## src/rtl/sine_pkg.sv

```systemverilog
// rtl/sine_pkg.sv - shared state enum and default constants for the DDS ROM reader
package sine_pkg;

    typedef enum logic {
        ST_IDLE = 1'b0,
        ST_RUN  = 1'b1
    } dds_state_e;

    localparam int TICK_DIV_DEF = 1000;
    localparam int ACC_W_DEF    = 32;
    localparam int ADDR_W_DEF   = 6;
    localparam int DATA_W_DEF   = 32;

    // Reset tuning word is 1 << shift: one ROM address per tick.
    function automatic int ftw_reset_shift(input int acc_w, input int addr_w);
        return acc_w - addr_w;
    endfunction

endpackage

```

## src/rtl/dds_rom_reader_tick_counter.sv

```systemverilog
// rtl/dds_rom_reader_tick_counter.sv - sample-tick divider, held at zero while not running
module tick_counter
    import sine_pkg::*;
#(
    parameter int DIV = TICK_DIV_DEF
) (
    input  logic clk,
    input  logic rst_n,
    input  logic clr,
    input  logic run,
    output logic tick
);

    localparam int CW = (DIV > 1) ? $clog2(DIV) : 1;
    localparam logic [CW-1:0] LAST = CW'(DIV - 1);

    logic [CW-1:0] cnt_q, cnt_d;

    always_comb begin
        cnt_d = cnt_q;
        if (clr || !run || cnt_q == LAST) begin
            cnt_d = '0;
        end else begin
            cnt_d = cnt_q + 1'b1;
        end
    end

    always_ff @(posedge clk or negedge rst_n) begin
        if (!rst_n) begin
            cnt_q <= '0;
        end else begin
            cnt_q <= cnt_d;
        end
    end

    // A clear in the terminal cycle swallows the tick.
    assign tick = run && !clr && (cnt_q == LAST);

endmodule

```

## src/rtl/dds_rom_reader.sv

```systemverilog
// rtl/dds_rom_reader.sv - phase-accumulator DDS driving an external synchronous sine ROM
module dds_rom_reader
    import sine_pkg::*;
#(
    parameter int TICK_DIV = TICK_DIV_DEF,
    parameter int ACC_W    = ACC_W_DEF,
    parameter int ADDR_W   = ADDR_W_DEF,
    parameter int DATA_W   = DATA_W_DEF,
    parameter logic [ACC_W-1:0] FTW_RESET = ACC_W'(1) << ftw_reset_shift(ACC_W, ADDR_W)
) (
    input  logic              clk,
    input  logic              rst_n,
    input  logic              enable,
    input  logic              sync_clr,
    input  logic [ACC_W-1:0]  ftw,
    input  logic              ftw_valid,
    output logic              ftw_ready,
    output logic [ADDR_W-1:0] rom_addr,
    output logic              rom_en,
    input  logic [DATA_W-1:0] rom_data,
    output logic [DATA_W-1:0] sample,
    output logic              sample_valid,
    output logic              wrap
);

    logic rst_meta_q, rst_sync_q;

    always_ff @(posedge clk or negedge rst_n) begin
        if (!rst_n) begin
            rst_meta_q <= 1'b0;
            rst_sync_q <= 1'b0;
        end else begin
            rst_meta_q <= 1'b1;
            rst_sync_q <= rst_meta_q;
        end
    end

    dds_state_e state_q, state_d;

    always_comb begin
        state_d = state_q;
        case (state_q)
            ST_IDLE: if (enable && rst_sync_q) state_d = ST_RUN;
            ST_RUN:  if (!enable) state_d = ST_IDLE;
            default: state_d = ST_IDLE;
        endcase
    end

    logic run, tick;
    assign run = (state_q == ST_RUN);

    tick_counter #(.DIV(TICK_DIV)) u_tick (
        .clk   (clk),
        .rst_n (rst_n),
        .clr   (sync_clr),
        .run   (run),
        .tick  (tick)
    );

    logic [ACC_W-1:0]  acc_q, acc_d, ftw_active_q, ftw_active_d, slot_q, slot_d;
    logic              slot_full_q, slot_full_d;
    logic [ADDR_W-1:0] rom_addr_q, rom_addr_d;
    logic              rom_en_q, rom_en_d, wrap_q, wrap_d;
    logic [ACC_W:0]    sum;
    logic              accept;

    assign sum    = {1'b0, acc_q} + {1'b0, ftw_active_q};
    assign accept = ftw_valid && !slot_full_q;

    always_comb begin
        acc_d        = acc_q;
        ftw_active_d = ftw_active_q;
        slot_d       = slot_q;
        slot_full_d  = slot_full_q;
        rom_addr_d   = rom_addr_q;
        rom_en_d     = 1'b0;
        wrap_d       = 1'b0;
        if (accept) begin
            slot_d      = ftw;
            slot_full_d = 1'b1;
        end
        if (sync_clr) begin
            acc_d = '0;
        end else if (tick) begin
            // Address comes from the pre-add phase; a staged word takes effect on the next add.
            rom_addr_d = acc_q[ACC_W-1 -: ADDR_W];
            rom_en_d   = 1'b1;
            wrap_d     = sum[ACC_W];
            acc_d      = sum[ACC_W-1:0];
            if (slot_full_q) begin
                ftw_active_d = slot_q;
                slot_full_d  = 1'b0;
            end
        end
    end

    logic              cap_q;
    logic [DATA_W-1:0] sample_q;

    always_ff @(posedge clk or negedge rst_n) begin
        if (!rst_n) begin
            state_q      <= ST_IDLE;
            acc_q        <= '0;
            ftw_active_q <= FTW_RESET;
            slot_q       <= '0;
            slot_full_q  <= 1'b0;
            rom_addr_q   <= '0;
            rom_en_q     <= 1'b0;
            wrap_q       <= 1'b0;
            cap_q        <= 1'b0;
            sample_q     <= '0;
        end else begin
            state_q      <= state_d;
            acc_q        <= acc_d;
            ftw_active_q <= ftw_active_d;
            slot_q       <= slot_d;
            slot_full_q  <= slot_full_d;
            rom_addr_q   <= rom_addr_d;
            rom_en_q     <= rom_en_d;
            wrap_q       <= wrap_d;
            cap_q        <= rom_en_q;
            if (cap_q) sample_q <= rom_data;
        end
    end

    // The ROM word is presented during the capture cycle and then held.
    assign sample       = cap_q ? rom_data : sample_q;
    assign sample_valid = cap_q;
    assign ftw_ready    = !slot_full_q;
    assign rom_addr     = rom_addr_q;
    assign rom_en       = rom_en_q;
    assign wrap         = wrap_q;

endmodule
```

## config.mk

```make
export PLATFORM = asap7
export DESIGN_NAME = dds_rom_reader
export DESIGN_NICKNAME = d
export VERILOG_FILES = /design/src/rtl/sine_pkg.sv /design/src/rtl/dds_rom_reader_tick_counter.sv /design/src/rtl/dds_rom_reader.sv
export SDC_FILE = /design/constraint.sdc
export NUM_CORES = 1
export LEC_CHECK = 0
export BUFFER_PORTS_ARGS = -buffer_cell BUFx3_ASAP7_75t_R
export CORE_MARGIN = 1
export CORE_UTILIZATION = 50
export CORNER = BC
export DETAILED_ROUTE_END_ITERATION = 16
export PLACE_DENSITY = 0.71
export SYNTH_ARGS = -nofsm -noshare
export SYNTH_HDL_FRONTEND = slang
export SYNTH_HIERARCHICAL = 1
export SYNTH_MINIMUM_KEEP_SIZE = 0
export SYNTH_SLANG_ARGS = --single-unit
export TNS_END_PERCENT = 10
```

## constraint.sdc

```tcl
# times in ps, capacitances in fF
create_clock -name clk -period 620 [get_ports clk]
set_input_delay 93 -clock clk [delete_from_list [all_inputs] [get_ports clk]]
set_output_delay 93 -clock clk [all_outputs]
set_load 0.5 [all_outputs]
```

==> results.cfg, run 1 <==
[critical_path]
cp_top_family = simple AND/OR/NAND/NOR gates
max_stage_delay_ps = 83
path_common_cell = INVx1
worstSetupEndpointType = flip-flop
cp-start-kind = flip-flop
cp_cell_sequence = OR3x2 > OR5x1 > INVx1 > AND2x2 > NAND2x1 > INVx1 > BUFx3 > AND3x1 > AOI21x1
cp_slowest_cell = INVx1
crit_start = u_tick/cnt_q[0]
cp_num_buf_inv = 3
worstPathRequired_ps = 670
path_class = reg2reg
critPathMaxFanout = 37
cp.arrival_ps = 448
r2r_start = u_tick/cnt_q[0]

[route]
dr.first_iter.drc_count = 285
wl_m4_um = 268
avgViaCountPerCell = 7.198
routed_wl_mm = 2.547
drt-m2-wl_mm = 1.042
dr_wl_m3_mm = 1.191
ant_nets = 0
num_vias = 9250
wl_per_cell_um = 1.982
drc = 0
first_pass_iters = 4

[worst_hold_path]
hp-class = reg2reg
worstHoldStart = rst_meta_q

[yosys]
ys_seq_area_share_pct = 42.51
avgSynthCellArea_um2 = 0.1446
synth_top_cell_by_area = DFFASRHQNx1
yosys.area.top_type_share_pct = 42.51
syn_area_um2 = 134.6
yosys_warnings = 33
yosys_register_bits = 151
ys_top_cells_by_area = DFFASRHQNx1 43%, AND3x1 5.0%, NAND2x1 5.0%
synthDistinctLibCells = 46
async_flop_share_pct = 100.0
synth_ff_type = DFFASRHQNx1
synthCells = 931

[sta]
max_freq_mhz = 2514
setup_viol_count_final = 0
rsz0062_at_grt = false
final-hold-violation-count = 0
final_max_slew_viol_count = 0
timing.final.crit_period_ps = 397.7
max-slew-margin-rel_pct = 16.10
fin_crit_sh_pct = 64.15
fin_tns_setup_ps = 0
worst_pin_slew_ps = 268.5
fin_skew_ps = 5.123

[global_route]
overflow = 0
grt_pass1_vias = 8217
grt_usage_pct = 9.069
grt_pass1_wl_mm = 4.082
grt_max_degree = 67

[place]
placedInstanceArea_um2 = 150.0
hpwl_mm = 1.893
gp_congestion = 0.5654
port_buffers = 110
dp_cells = 1253

[die]
core_um2 = 265.1
io_pins = 111
die_h_um = 18.41
start_util_pct = 50.80
rows = 60
fp.dieW_um = 18.41
die-area_um2 = 338.9

[power]
power_density_mw_per_mm2 = 4224
peakVddDrop_mv = 1.910
leakage_nw = 94.86

[clock_network]
cts_tree = done
htree_levels = 4
cts_buffer_depth = 2
cts_made_buffers = 17
postCtsSetupRepairBufs = 0
cts-root-buf = BUFx4
clk_transition_reported_paths_ps = 12
cts_sinks = 151
clk_latency_ps = 64
ctsHoldBuffers = 0
ctsResizeCount = 0

[final_layout]
finish.utilization_pct = 58.43
layout-drive-gt1-share_pct = 30.21
post-route-cell-area_um2 = 154.9
diodes = 0
syn_to_final_growth_pct = 15.03
stdcell_count = 1285
nets = 1222

[run_status]
status = complete, no violations

[run]
max_cap_violations = 0
==> report_power, final <==
group / internal (mW) / switching [mW]
combinational: 0.0227 / 0.0269
clock: 0.170 / 0.160
sequential: 0.267 / 0.00753
total: 0.460 / 0.194
==> placed cells by master, fill, tap and decap left out, types with 16 or more instances in the layout <==
master	instances
AND2x2	22
AND3x1	77
AND4x1	23
AO21x1	52
AOI21x1	54
BUFx10	16
BUFx3	116
DFFASRHQNx1	151
INVx1	58
MAJx2	21
NAND2x1	77
NOR2x1	53
OA21x2	61
OAI21x1	32
OR2x2	24
OR3x1	27
TIEHIx1	152
XOR2x2	36
==> synthesized netlist by cell type (27+ instances only) <==
master       number
OA21x2           61
AND3x1           77
XOR2x2           36
AOI21x1          54
NAND2x1          77
INVx1            58
DFFASRHQNx1     151
NOR2x1           53
AO21x1           52
BUFx2            58
OR3x1            27
OAI21x1          32
==> path summary, 6_finish.rpt <==
kind                                    end  slack [ps]  depth (start not counted)
hold reg to reg                  rst_sync_q          32                          1
setup reg to reg           ftw_active_q[10]         222                          9
setup / recovery           ftw_active_q[10]         222                          9
min in group asynchronous       rom_addr[0]          50                          1
max in group asynchronous  ftw_active_q[15]         465                          2
hold / removal                   rst_sync_q          32                          1
==> stage by stage <==
step / setup slack [ps] / power, mW / hold WS (ps)
floorplan: 338.5 / 0.3072 / 30.83
global placement: 206.7 / 0.3302 / 31.15
detailed placement: 203.3 / 0.3305 / 31.87
CTS: 230.4 / 0.6579 / 32.10
global route: 207.8 / 0.6738 / 34.08
finish: 222.3 / 0.6542 / 31.54
==> layout make-up <==
cell class	instances	area [um2]
tie	152	6.648
timing repair buffer	116	10.15
inverter	58	2.537
tap	120	3.499
sequential	151	57.24
clock inverter	13	1.385
fill	1428	110.2
clock buffer	19	3.514
multi-input combinational	656	69.91
==> state kept, by name, summed over array words and instances, names as in the netlist, 6 cells and up <==
signal / flops
u_tick/cnt_q: 10
slot_q: 32
rom_addr: 6
sample_q: 32
ftw_active_q: 32
acc_q: 32
==> cell families (layout without fill, tap and decap cells) <==
| group | count (synthesis) | count (layout) | share of synthesized area, % |
|---|---|---|---|
| compound gates | 243 | 243 | 20.38 |
| xor+xnor | 52 | 52 | 6.205 |
| fa+ha+maj | 22 | 22 | 2.198 |
| buf+inv | 122 | 206 | 5.501 |
| flops | 151 | 151 | 42.51 |
| other cells | 2 | 152 | 0.06497 |
| simple gates | 339 | 339 | 23.14 |
==> per-layer routing <==
layer | part of all wire [%] | vias to the layer above | GRT usage, %
M5 | 1.7 | 0 | 1.991
M6 | 0 | 0 | 0
M1 | - | 3507 | -
M4 | 11 | 42 | 2.213
M7 | 0 | - | 0
M2 | 41 | 5190 | 23.49
M3 | 47 | 511 | 17.15
No activity file was read; power rests on OpenSTA's default activity.
==> run 2, diff against run 1 <==
--- a/config.mk
+++ b/config.mk
@@ -5,12 +5,13 @@
 export SDC_FILE = /design/constraint.sdc
 export NUM_CORES = 1
 export LEC_CHECK = 0
+export ABC_AREA = 1
 export BUFFER_PORTS_ARGS = -buffer_cell BUFx3_ASAP7_75t_R
 export CORE_MARGIN = 1
 export CORE_UTILIZATION = 50
 export CORNER = BC
 export DETAILED_ROUTE_END_ITERATION = 16
-export PLACE_DENSITY = 0.71
+export PLACE_DENSITY = 0.74
 export SYNTH_ARGS = -nofsm -noshare
 export SYNTH_HDL_FRONTEND = slang
 export SYNTH_HIERARCHICAL = 1
==> constraint.sdc (replaced) <==
# times in ps, capacitances in fF
create_clock -name clk -period 340 [get_ports clk]
set_input_delay 51 -clock clk [delete_from_list [all_inputs] [get_ports clk]]
set_output_delay 51 -clock clk [all_outputs]
set_load 0.5 [all_outputs]
==> run 2 against run 1 <==
  * Utilization grew 2.4 points
  * Power grew 110%
  * Clock skew grew 0.41 ps
  * Register-to-register slack lost 150 ps
  * Synthesized area grew 3.6%
  * Non-clock buffer count grew 69
  * Critical endpoint is now sample[25]
==> results.cfg, run 2 <==
[clock_network]
postCtsSetupRepairBufs = 0
cts_tree = done
cts-root-buf = BUFx4
ctsResizeCount = 0
cts_sinks = 151
cts_buffer_depth = 2
htree_levels = 4
clk_transition_reported_paths_ps = 11
cts_made_buffers = 17
clk_latency_ps = 64

[final_layout]
syn_to_final_growth_pct = 19.44
layout-drive-gt1-share_pct = 27.49
diodes = 0
layout_common_cells = 175 x NOR2x1, 152 x TIEHIx1, 151 x DFFASRHQNx1
nets = 1377
final_common_cell = NOR2x1

[yosys]
ys_seq_area_share_pct = 41.02
yosys_register_bits = 151
synthCells = 993
synth.top_cells.by_count = 176 x NOR2x1, 151 x DFFASRHQNx1, 113 x OAI21x1
async_flop_share_pct = 100.0
yosysMostFrequentCell = NOR2x1
synth_ff_type = DFFASRHQNx1
synthDistinctLibCells = 34
ys_top_cells_by_area = DFFASRHQNx1 41%, NOR2x1 11%, OAI21x1 9.4%
syn_area_um2 = 139.5
synth_top_cell_by_area = DFFASRHQNx1
yosys.area.top_type_share_pct = 41.02
yosys_warnings = 33
avgSynthCellArea_um2 = 0.1405

[worst_hold_path]
hp-class = in2reg

[die]
rows = 61
core_um2 = 273.9
io_pins = 111
die-area_um2 = 349.9
start_util_pct = 50.94
fp.dieW_um = 18.71
die_h_um = 18.71

[global_route]
grt_max_degree = 57
grt_pass1_wl_mm = 4.340
grt_pass1_vias = 8927
overflow = 0
grt_usage_pct = 9.596

[sta]
timing.final.crit_period_ps = 291.6
worst_pin_slew_ps = 153.6
fin_tns_setup_ps = 0
fin_skew_ps = 5.536
max-slew-margin-rel_pct = 52.01
final_max_slew_viol_count = 0
final-hold-violation-count = 0
rsz0062_at_grt = false
setup_viol_count_final = 0
fin_crit_sh_pct = 85.76
max_freq_mhz = 3429

[route]
first_pass_iters = 4
routed_wl_mm = 2.679
ant_nets = 0
wl_per_cell_um = 1.862
dr.first_iter.drc_count = 223
avgViaCountPerCell = 6.584
drc = 0
num_vias = 9474

[critical_path]
worstSetupEndpointType = output port
worstPathRequired_ps = 289
cp.arrival_ps = 241
cp-start-kind = flip-flop
critPathMaxFanout = 36
cp_cell_sequence = INVx2 > BUFx6f > NOR2x1 > AO21x1 > BUFx3
cp_slowest_cell = INVx2
max_stage_delay_ps = 43
path_class = reg2out

[power]
power_density_mw_per_mm2 = 8376
peakVddDrop_mv = 5.266
leakage_nw = 100.7
total_power_mw = 1.396

[place]
hpwl_mm = 2.034
port_buffers = 110
gp_congestion = 0.5768

[run]
max_cap_violations = 0

[run_status]
status = complete, no violations
run 2: changes by cell type after synthesis, moves of 19 or more:
cell / before / now
AND4x1: 23 / 0
AO21x1: 52 / 112
MAJx2: 21 / 2
OR3x1: 27 / 0
NOR2x1: 53 / 176
AND3x1: 77 / 4
BUFx2: 58 / 30
OAI21x1: 32 / 113
OA21x2: 61 / 10
NAND2x2: 0 / 19
INVx1: 58 / 86
run 2: cells by family after synthesis:
group           count (synthesis)  share of synthesized area [%]
other cells                     2                        0.06269
compound gates                301                          22.95
buf+inv                       132                          5.464
xor+xnor                       52                          6.008
flops                         151                          41.02
fa+ha+maj                       3                         0.3343
simple gates                  352                          24.16
run 2: final cells by class:
type / count / area (um2)
Tap cell: 122 / 3.558
Clock inverter: 5 / 0.4520
Sequential cell: 151 / 57.24
Tie cell: 152 / 6.648
Multi-Input combinational cell: 708 / 74.65
Clock buffer: 24 / 4.461
Timing Repair Buffer: 185 / 15.53
Fill cell: 1419 / 107.3
Inverter: 92 / 4.141
run 2: through the flow:
stage / hold slack [ps] / instance area, um2 / setup slack [ps] / std cells / utilization [%]
final: 3.973 / 166.7 / 48.41 / 1439 / 60.85
after global routing: 0.2626 / 166.7 / 36.25 / 1439 / 60.85
after CTS: 0.08044 / 166.5 / 48.65 / 1436 / 60.77
after detailed placement: 32.04 / 157.0 / 84.12 / 1345 / 57.32
after global placement: 31.50 / 157.0 / 88.31 / 1345 / 57.32
after floorplan: 25.21 / 146.1 / 106.0 / 1143 / -
run 2: final timing paths:
kind | start | endpoint | slack [ps] | cells after the start
max | sample_valid | sample[25] | 48 | 5
min | rom_data[12] | sample_q[12] | 4 | 2
max reg2reg | u_tick/cnt_q[0] | ftw_active_q[29] | 76 | 10
min reg2reg | rst_meta_q | rst_sync_q | 32 | 1
max in group asynchronous | rst_n | sample_q[7] | 227 | 3
min in group asynchronous | rst_n | slot_q[21] | 10 | 2
run 2: routing by layer:
metal | up-vias | GRT usage [%] | wire (um)
M7 | - | 0 | 0
M6 | 0 | 0 | 0
M5 | 0 | 2.278 | 84
M4 | 86 | 1.953 | 184
M3 | 423 | 19.61 | 1334
M2 | 5304 | 23.18 | 1075
M1 | 3661 | - | -
run 2: repair_timing:
item / 4_1_cts / 5_1_grt
setup endpoints to repair: 0 / 0
hold endpoints to repair: 62 / 3
hold buffers: 62 / 3
run 2: power breakdown:
part | switching (mW) | total, mW | internal, mW | leakage (nW)
clock | 0.259 | 0.630 | 0.370 | 4.52
sequential | 0.0508 | 0.589 | 0.538 | 16.5
combinational | 0.0838 | 0.177 | 0.0934 | 79.7
total | 0.394 | 1.40 | 1.00 | 101
run 2: worst max-delay path: cells and delay by family, from the launching register on:
kind,cells,cell delay (ps)
AND/OR/NAND/NOR,1,12
flip-flops,1,42
buffers and inverters,3,93
AO/OA/AOI/OAI,1,20
==> run 3, diff against run 2 <==
--- a/config.mk
+++ b/config.mk
@@ -5,8 +5,8 @@
 export SDC_FILE = /design/constraint.sdc
 export NUM_CORES = 1
 export LEC_CHECK = 0
-export ABC_AREA = 1
 export BUFFER_PORTS_ARGS = -buffer_cell BUFx3_ASAP7_75t_R
+export CORE_ASPECT_RATIO = 1.25
 export CORE_MARGIN = 1
 export CORE_UTILIZATION = 50
 export CORNER = BC
==> run 3 against run 2 <==
  * The run now ends with hold timing unresolved
  * Setup slack got worse by 15 ps
  * Count of clock-buffer cells in the layout fell by 4
  * Die area is 3.0% lower
  * Routed wire length is 2.5% lower
  * Sequential power fell by 15%
  * Via count up 1.5%
  * Critical path type unchanged
  * Largest cell class unchanged
==> results.cfg, run 3 (same netlist as run 1, synthesis figures left out) <==
[run]
max_cap_violations = 0

[sta]
final-hold-violation-count = 1
worst_pin_slew_ps = 173.9
max-slew-margin-rel_pct = 45.65
setup_viol_count_final = 0
rsz0062_at_grt = false
fin_hold_ws_ps = -0.1367
timing.final.crit_period_ps = 306.1
fin_crit_sh_pct = 90.03
final_max_slew_viol_count = 0
fin_tns_setup_ps = 0
fin_skew_ps = 5.467
max_freq_mhz = 3267

[critical_path]
crit_path_end = sample[24]
worst-path-stages = 4
cp_cell_sequence = INVx1 > NAND2x1 > OAI21x1 > BUFx3
r2r_start = ftw_active_q[0]
max_stage_delay_ps = 80
cp-start-kind = flip-flop
cp_slowest_cell = DFFASRHQNx1
timing.reg2reg.setup_slack_ps = 38
rr_worst_depth = 10
reg2reg_to = acc_q[18]
worstPathRequired_ps = 289
cp.arrival_ps = 255
crit_start = sample_valid
critPathMaxFanout = 14
path_class = reg2out
cp_top_family = flip-flops
cp_num_buf_inv = 2
worstSetupEndpointType = output port

[run_status]
violations = hold timing
status = finished, violations left

[die]
die-area_um2 = 339.3
rows = 67
start_util_pct = 50.86
fp.dieW_um = 16.68
io_pins = 111
core_um2 = 264.7
die_h_um = 20.35

[clock_network]
clk_transition_reported_paths_ps = 15
postCtsSetupRepairBufs = 0
cts_sinks = 151
cts_tree = done
ctsHoldBuffers = 41
cts_made_buffers = 17
htree_levels = 4
cts-root-buf = BUFx4
ctsResizeCount = 0
cts_buffer_depth = 2
clk_latency_ps = 66

[place]
hpwl_mm = 1.938
gp_congestion = 0.6028
port_buffers = 110
placedInstanceArea_um2 = 151.7

[final_layout]
finish.utilization_pct = 61.12
diodes = 0
layout-drive-gt1-share_pct = 34.54
syn_to_final_growth_pct = 20.16
nets = 1299
layout_common_cells = 152 x TIEHIx1, 151 x DFFASRHQNx1, 121 x BUFx3
final_common_cell = TIEHIx1
post-route-cell-area_um2 = 161.8

[route]
wl_per_cell_um = 1.898
num_vias = 9614
first_pass_iters = 4
routed_wl_mm = 2.611
ant_nets = 0
dr.first_iter.drc_count = 252
avgViaCountPerCell = 6.987
drc = 0

[power]
power_density_mw_per_mm2 = 7590
peakVddDrop_mv = 3.006
total_power_mw = 1.228
leakage_nw = 99.76

[global_route]
overflow = 0
grt_max_degree = 61
grt_usage_pct = 9.391
grt_pass1_wl_mm = 4.179
grt_pass1_vias = 8525

[worst_hold_path]
hp-class = in2async
[run 3: worst register-to-register path, stage by stage (launching register included)]
cell,delay (ps)
DFFASRHQNx1,55
OR2x2,26
FAx1,21
INVx1,12
OA211x2,25
OR4x1,29
AO21x1,20
AND3x1,31
OA21x2,28
XNOR2x2,20
AO221x1,21
[run 3: through the flow]
step                      hold WS (ps)  instances  worst slack (ps)
after floorplan                  25.21       1081             58.49
after global placement           31.30       1278             44.58
after detailed placement         31.59       1278             42.44
after CTS                       0.1797       1351             35.90
after global routing             4.177       1376             24.73
final                          -0.1367       1376             33.89
[run 3: area by class of cell]
cell class | count | area [um2]
flip-flops and latches | 151 | 57.24
multi-input cells | 656 | 69.91
inverters | 58 | 2.537
repair buffers | 193 | 16.27
well taps | 134 | 3.907
clock buffers | 20 | 3.747
fillers | 1359 | 102.9
clock inverters | 12 | 1.531
tie cells | 152 | 6.648
[run 3: layer usage]
layer | share of wire, % | vias to the layer above | track usage, % | wire length, um
M1 | - | 3660 | - | -
M2 | 39 | 5363 | 22.09 | 1014
M3 | 50 | 545 | 19.45 | 1315
M4 | 9.0 | 46 | 2.325 | 234
M5 | 1.8 | 0 | 1.976 | 48
M6 | 0 | 0 | 0 | 0
M7 | 0 | - | 0 | 0
[run 3: worst min-delay path by stage]
stage / startpoint / slack (ps) / to
after floorplan: rst_n / 25 / ftw_active_q[26]
final: rst_n / -0.1 / slot_q[7]
after global placement: rst_meta_q / 31 / rst_sync_q
after CTS: rom_data[0] / 0.2 / sample_q[0]
after detailed placement: rst_meta_q / 32 / rst_sync_q
after global routing: rst_n / 4 / slot_q[4]
[run 3: power by group]
part,switching [mW],internal (mW)
registers,0.0137,0.487
logic,0.0545,0.0555
clock network,0.288,0.329
total,0.357,0.871
